File: config.mk
export PLATFORM = asap7
export DESIGN_NAME = counter_updown
export DESIGN_NICKNAME = d
export VERILOG_FILES = /design/src/rtl/counter_pkg.sv /design/src/rtl/counter_updown_next.sv /design/src/rtl/counter_updown.sv
export SDC_FILE = /design/constraint.sdc
export NUM_CORES = 1
export LEC_CHECK = 0
export ABC_AREA = 1
export ABC_CLOCK_PERIOD_IN_PS = 780
export BUFFER_PORTS_ARGS = -buffer_cell BUFx3_ASAP7_75t_R
export CAP_MARGIN = 25
export CORE_MARGIN = 1
export CORE_UTILIZATION = 58
export CORNER = WC
export CTS_CLUSTER_SIZE = 12
export DETAILED_ROUTE_END_ITERATION = 12
export PLACE_DENSITY = 0.95
export SYNTH_ARGS = -nofsm -noshare
export SYNTH_HDL_FRONTEND = slang
export SYNTH_HIERARCHICAL = 1
export SYNTH_MINIMUM_KEEP_SIZE = 0
export SYNTH_SLANG_ARGS = --single-unit
File: constraint.sdc
# times in ps, capacitances in fF
create_clock -name clk -period 780 [get_ports clk]
set_clock_uncertainty 20 [all_clocks]
set_input_delay 0 -clock clk [delete_from_list [all_inputs] [get_ports clk]]
set_output_delay 0 -clock clk [all_outputs]
set_load 3 [all_outputs]
File: src/rtl/counter_pkg.sv
// Shared types and width helpers for the up/down counter family.
package counter_pkg;

  typedef enum logic {
    CNT_WRAP,
    CNT_SAT
  } cnt_mode_t;

  function automatic int max_int(input int a, input int b);
    return (a > b) ? a : b;
  endfunction

  // One spare bit so v+s and v+(MAX_VALUE+1) never lose their carry.
  function automatic int arith_width(input int width, input int step_width);
    return max_int(width, step_width) + 1;
  endfunction

endpackage

File: src/rtl/counter_updown_next.sv
// Combinational next-value and boundary-flag calculator for counter_updown.
module counter_updown_next
  import counter_pkg::*;
#(
  parameter int                WIDTH      = 8,
  parameter int                STEP_WIDTH = 4,
  parameter logic [WIDTH-1:0]  MAX_VALUE  = {WIDTH{1'b1}}
) (
  input  logic [WIDTH-1:0]      value,
  input  logic                  up,
  input  cnt_mode_t             mode,
  input  logic [STEP_WIDTH-1:0] step,
  output logic [WIDTH-1:0]      next_value,
  output logic                  overflow,
  output logic                  underflow
);

  localparam int            AW      = arith_width(WIDTH, STEP_WIDTH);
  localparam logic [AW-1:0] MAX_A   = AW'(MAX_VALUE);
  localparam logic [AW-1:0] RANGE_A = MAX_A + AW'(1);

  logic [AW-1:0] v;
  logic [AW-1:0] s_raw;
  logic [AW-1:0] s;
  logic [AW-1:0] res;

  // NOTE: every output of this block gets a default before any branch, so no path
  // leaves a variable unassigned and no latch is inferred.
  always_comb begin
    v         = AW'(value);
    s_raw     = AW'(step);
    s         = (s_raw > MAX_A) ? MAX_A : s_raw;
    res       = v;
    overflow  = 1'b0;
    underflow = 1'b0;

    if (up) begin
      res = v + s;
      if (res > MAX_A) begin
        overflow = 1'b1;
        res      = (mode == CNT_SAT) ? MAX_A : res - RANGE_A;
      end
    end else if (v >= s) begin
      res = v - s;
    end else begin
      underflow = 1'b1;
      res       = (mode == CNT_SAT) ? '0 : v + RANGE_A - s;
    end

    next_value = WIDTH'(res);
  end

endmodule

File: src/rtl/counter_updown.sv
// Up/down counter: registers plus the clear/load/count priority mux.
// Compare output is built only when COUNTER_UPDOWN_CMP_EN is defined.
module counter_updown
  import counter_pkg::*;
#(
  parameter int                WIDTH      = 8,
  parameter int                STEP_WIDTH = 4,
  parameter logic [WIDTH-1:0]  MAX_VALUE  = {WIDTH{1'b1}}
) (
  input  logic                  clk,
  input  logic                  rst,
  input  logic                  enabled,
  input  logic                  up,
  input  cnt_mode_t             mode,
  input  logic [STEP_WIDTH-1:0] step,
  input  logic                  clear,
  input  logic                  load,
  input  logic [WIDTH-1:0]      load_value,
  input  logic [WIDTH-1:0]      cmp_value,
  output logic [WIDTH-1:0]      value,
  output logic                  overflow,
  output logic                  underflow,
  output logic                  match
);

  logic [WIDTH-1:0] calc_value;
  logic             calc_overflow;
  logic             calc_underflow;

  logic [WIDTH-1:0] value_d;
  logic             overflow_d;
  logic             underflow_d;
  logic             match_d;

  counter_updown_next #(
    .WIDTH      (WIDTH),
    .STEP_WIDTH (STEP_WIDTH),
    .MAX_VALUE  (MAX_VALUE)
  ) u_next (
    .value      (value),
    .up         (up),
    .mode       (mode),
    .step       (step),
    .next_value (calc_value),
    .overflow   (calc_overflow),
    .underflow  (calc_underflow)
  );

  always_comb begin
    value_d     = value;
    overflow_d  = 1'b0;
    underflow_d = 1'b0;
    if (clear) begin
      value_d = '0;
    end else if (load) begin
      value_d = (load_value > MAX_VALUE) ? MAX_VALUE : load_value;
    end else if (enabled) begin
      value_d     = calc_value;
      overflow_d  = calc_overflow;
      underflow_d = calc_underflow;
    end
  end

`ifdef COUNTER_UPDOWN_CMP_EN
  // Compare against the value being registered so match lines up with value.
  assign match_d = (value_d == cmp_value);
`else
  logic unused_cmp;
  assign unused_cmp = ^cmp_value;
  assign match_d    = 1'b0;
`endif

  // NOTE: state registers use non-blocking assignments so every flop samples the
  // pre-edge values, independent of statement order.
  always_ff @(posedge clk) begin
    if (rst) begin
      value     <= '0;
      overflow  <= 1'b0;
      underflow <= 1'b0;
      match     <= 1'b0;
    end else begin
      value     <= value_d;
      overflow  <= overflow_d;
      underflow <= underflow_d;
      match     <= match_d;
    end
  end

endmodule

# After elaboration in Yosys (flattened, before gate mapping)
# Index checks and enable logic that the tools add are counted.
[classes]
shift = 0
div = 0
magnitude_cmp = 2
n_eq_ne = 0
bitwise_logic = 2
n_mux = 9
add_sub_neg = 5
n_reduce_logical = 4
mul = 0
[ops]
columns = ["op", "count"]
rows = [
  ["8-bit two-way mux", 7],
  ["8-bit by 4-bit subtractor with 8-bit output", 2],
  ["5-bit OR reduction", 2],
  ["8-bit by 4-bit adder with 9-bit output", 1],
  ["9-bit by 8-bit greater-than comparator with 1-bit output (second input constant)", 1],
  ["8-bit by 1-bit adder with 8-bit output (second input constant)", 1],
  ["8-bit by 4-bit >= comparator with 1-bit output", 1],
  ["8-bit by 1-bit subtractor with 8-bit output (second input constant)", 1],
  ["1-bit two-way mux", 2],
  ["1-bit NOT", 2],
  ["2-bit nonzero test", 1],
  ["2-bit OR reduction", 1],
]
[totals]
latch_bits = 0
ramBits = 0
rom_bits = 0
n_memories = 0
reg_bits = 10
elab_cells = 25

# Logic depth before layout (Yosys ltp)
[logic_depth]
word_depth = 7
mapped_depth = 12
ltp_nobuf = 12

# Modules after synthesis
# Netlist, hierarchy kept.
[by_module_without_submodules]
columns = ["module", "n_inst", "cells_per_inst", "area_per_inst_um2"]
rows = [
  ["counter_updown_next", 1, 101, 10.323],
  ["counter_updown", 1, 62, 7.684],
]

# Worst setup path before layout
# OpenSTA, ideal clock, no wires.
[synth_timing]
path_type = "register -> register"
start = "reg value[0]"
end = "reg value[6]"
path_buffers = 0
required_ps = 730.1
period_less_slack_ps = 519.4
setup_ps = 29.9
arrival_ps = 469.5
path_stages_with_launch = 12
slack_ps = 260.6
cell_sequence = "DFFHQNx1 INVx1 NOR2x1 FAx1 NAND2x1 AOI21x1 NOR2x1 NAND3x1 OAI21x1 NOR2x1 AOI21x1 AOI21x1"
[synth_between]
elab_chain_cells = 7
[synth_lines]
columns = ["element", "line", "source"]
rows = [
  ["start, declared", "counter_updown.sv:20", "output logic [WIDTH-1:0] value,"],
  ["start signal, assigned", "counter_updown.sv:82", "value <= value_d;"],
  ["8-bit by 1-bit adder with 8-bit output or 8-bit by 4-bit adder with 9-bit output (tied branches)", "counter_updown_next.sv:47, counter_updown_next.sv:38", ""],
  ["8-bit by 4-bit subtractor with 8-bit output or 8-bit by 1-bit subtractor with 8-bit output (tied branches)", "counter_updown_next.sv:47, counter_updown_next.sv:41", ""],
  ["8-bit two-way mux (on tied branches)", "counter_updown_next.sv:47, counter_updown_next.sv:41", ""],
  ["8-bit two-way mux (on tied branches)", "counter_updown_next.sv:43, counter_updown_next.sv:39", ""],
  ["8-bit two-way mux *", "counter_updown_next.sv:37", "if (up) begin"],
  ["via calc_value[6]", "counter_updown.sv:26", "logic [WIDTH-1:0] calc_value;"],
  ["8-bit two-way mux *", "counter_updown.sv:57", "end else if (enabled) begin"],
  ["8-bit two-way mux *", "counter_updown.sv:55", "end else if (load) begin"],
]
# Mark *: on every way through the listed nets, which the timed path passes. The rest lies on a longest branch. The select of a mux whose other input is x is not followed.
# A chain may end at the register's enable or synchronous reset.

# Final worst setup path
# Same ends and word-level chain as after synthesis.

==> metrics.md <==
| Metric | Value |
|---|---|
| Max cap viols | 0 |
| GRT overflow | 0 |
| Worst hold endpoint | value[2] |
| Peak VDD IR | approximately 0.0015 V |
| Fraction of layout cells with a size suffix above 1 | between 40% and 50% |
| Placed Cells | about 230 |
| Syn avg cell area | roughly 0.11 um^2 |
| Slew Viols, Final | 0 |
| Worst Max-Slew Pin Slew | between 100 and 150 ps |
| Pwr dens | roughly 1800 nW/um^2 |
| Post-synthesis compound-gate area fraction | between 20% and 30% |
| TNS Setup | 0 ps |
| CTS H-tree depth | 1 |
| Finished Layout Cells | about 270 |
| WS Path Type | register to register |
| CTS tree | done |
| HP Class | primary input to register |
| Post-Syn Instances | 163 |
| Final cycle utilization of the critical path | 78.8% |
| Root Driver | BUFx2 |
| Adder-cell share of the synthesized area | approximately 2.3% |
| Worst r2r src | value[0] |
| Max Clk Rate | about 1600 MHz |
| Clock Tree Buf Depth | 2 |
| Setup crit end kind | register |
| Area delta synth->final | 34.7% |
| Most frequent cells in the layout | BUFx2, AOI21x1, BUFx3, INVx1, NAND2x1 |
| Largest family of logic cells by synthesized area | simple AND/OR/NAND/NOR gates |
| Mapped cell area | around 18 um^2 |
| CTS clock-pin slew for the worst setup and hold paths | approximately 31 ps |
| Reg2Reg Depth | 13 |
| DP Worst Slack | between 200 and 250 ps |
| Xor/xnor share of the synthesized area | a little over a tenth |
| M4 WL post-DR | approximately 41 um |
| Global Route Usage Sum | 10.5% |
| Arrival time at the worst endpoint | 641 ps |
| Antenna diodes | 0 |
| Antenna Nets Post-Route | 0 |
| Final min period | between 600 and 700 ps |
| Drt pass-1 iters | 4 |
| Worst endpoint required time | 806 ps |
| Die Wd | approximately 7.6 um |
| Slowest-stage cell, CP | DFFHQNx1 |
| # nets final | roughly 260 |
| Reg2reg setup slack | ~170 ps |
| Max-slew headroom | between 50% and 60% |
| Num CTS Buffers | 3 |
| Drt first-iter violations | 26 |
| DR vias | 1600 |
| Largest net degree at the start of global routing | 11 |
| Initial Util | around three fifths |
| Leakage power | about 290 nW |
| IO Count | 38 |
| Die ar. | between 50 and 60 um^2 |
| CP peak stage delay | 80 ps |
| Post-synthesis simple-gate area fraction | 30.9% |
| Hold buffers post-CTS | 39 |
| Ranking of synthesized cells by area | AOI21x1, DFFHQNx1, NAND2x1 |
| DRC errors left | 0 |
| Yosys top cell area share | a little under a fifth |
| Count of final setup violators | 0 |
| Startpoint types | register |
| Sequential area share after synthesis | 16.2% |
| Ys flop type | DFFHQNx1 |
| DR WL/cell | roughly 1.7 um |
| CP Max Fanout | 5 |
| WL final | roughly 460 um |
| Core ar. | approximately 30 um^2 |
| Dpl hpwl | between 300 and 400 um |
| Synth area leader | AOI21x1 |
| Gpl congestion | slightly below 0.5 |
| Mapped Nets | between 150 and 200 |
| Synth unique cells | 27 |
| Reg2reg end | value[6] |
| Cell Rows | 20 |
| Vias per cell | just under 6 |
| M3 routed WL | about 270 um |
| Most common cell after layout, fill and taps aside | BUFx2 |
| First-pass GRT wire length | between 700 and 800 um |
| DRT M2 WL | between 100 and 150 um |
| CTS-repair resized insts | 0 |
| Count of input and output buffers | 28 |
| Worst Slack Setup Final | around 170 ps |
| Status | complete, no violations |
| Die span in y | 7.57 um |
| WHS Path Cells | 5 |
| Yosys warnings | 33 |
| RSZ-0062 raised after global routing | false |
| Vias in the first global route | 1657 |
| # Post-CTS Setup Buffers | 0 |
| Worst-path cell chain | INVx1 > NOR2x1 > FAx1 > NAND2x1 > AOI21x1 > NOR2x1 > NAND3x1 > OAI21x1 > NOR2x1 > AOI21x1 > BUFx2 > AOI21x1 > BUFx2 |
| Clock latency at the later pin of the worst-skew pair | ~63 ps |
| Sink Count | 10 |
| Hold_sp | enabled |
| Async set or reset register ratio after synthesis | 0% |
| Yosys reg bits | 10 |
| Endpoints failing hold | 0 |
[cell type report]
| class | instances | area (um^2) |
|---|---|---|
| multi-input cells | 117 | 13.1 |
| inverters | 30 | 1.36 |
| fillers | 118 | 5.50 |
| clock buffers | 4 | 0.335 |
| tie cells | 1 | 0.0437 |
| repair buffers | 67 | 5.29 |
| flip-flops and latches | 10 | 2.92 |
| well taps | 40 | 1.17 |
[power by group]
group          leakage [nW]  switching [W]    total, W  internal [W]
clock network          4.71     0.00000474  0.00000963    0.00000488
logic                   261      0.0000117   0.0000218    0.00000985
registers              26.2    0.000000130   0.0000126     0.0000125
total                   292      0.0000166   0.0000441     0.0000272
[flip-flops by register name (all words and copies together), names as in the netlist]
signal	count
value	8
overflow	1
underflow	1
[critical path: cells and delay by family, from the launching register on]
family / cells / cell delay, ps
and+or+nand+nor: 5 / 208
buffers and inverters: 3 / 115
AOI/OAI and AO/OA: 4 / 105
DFF: 1 / 80
adders and majority gates: 1 / 70
[logic make-up after synthesis]
group           count (synthesis)
xor+xnor                       12
buf+inv                        35
simple gates                   58
flops                          10
compound gates                 45
fa+ha+maj                       2
other cells                     1
[cells in the mapped netlist, types with 3 or more instances]
cell and n:
NOR2x1 14, XOR2x2 7, XNOR2x2 3, INVx2 3, NAND2x1 22, OAI21x1 9
DFFHQNx1 10, NAND3x1 3, OA21x2 3, AND2x2 12, AOI21x1 28, INVx1 27
[worst max path at each step]
stage	cells past startpoint	startpoint	endpoint	slack, ps
after global placement	11	value[0]	value[6]	246
final	13	value[0]	value[6]	165
after global routing	13	value[0]	value[6]	144
after floorplan	11	value[0]	value[6]	261
after CTS	13	value[0]	value[6]	181
after detailed placement	11	value[0]	value[6]	237
[routing by layer]
layer	vias up	share of wire [%]	GRT usage, %
M7	-	0	0
M6	0	0	0
M5	0	3.9	2.62
M4	25	8.9	3.56
M3	112	58	26.1
M2	832	29	18.2
M1	631	-	-
[stage by stage]
stage / hold slack [ps] / util, % / cell area (um^2) / power [W]
CTS: 1.10 / 81.5 / 24.2 / 0.0000431
floorplan: 9.39 / - / 18.0 / 0.0000281
global route: 0.670 / 81.5 / 24.2 / 0.0000454
detailed placement: 33.5 / 70.8 / 21.1 / 0.0000317
finish: 2.59 / 81.5 / 24.2 / 0.0000441
global placement: 32.1 / 70.8 / 21.1 / 0.0000312
Power figures use the tool's default switching activity.
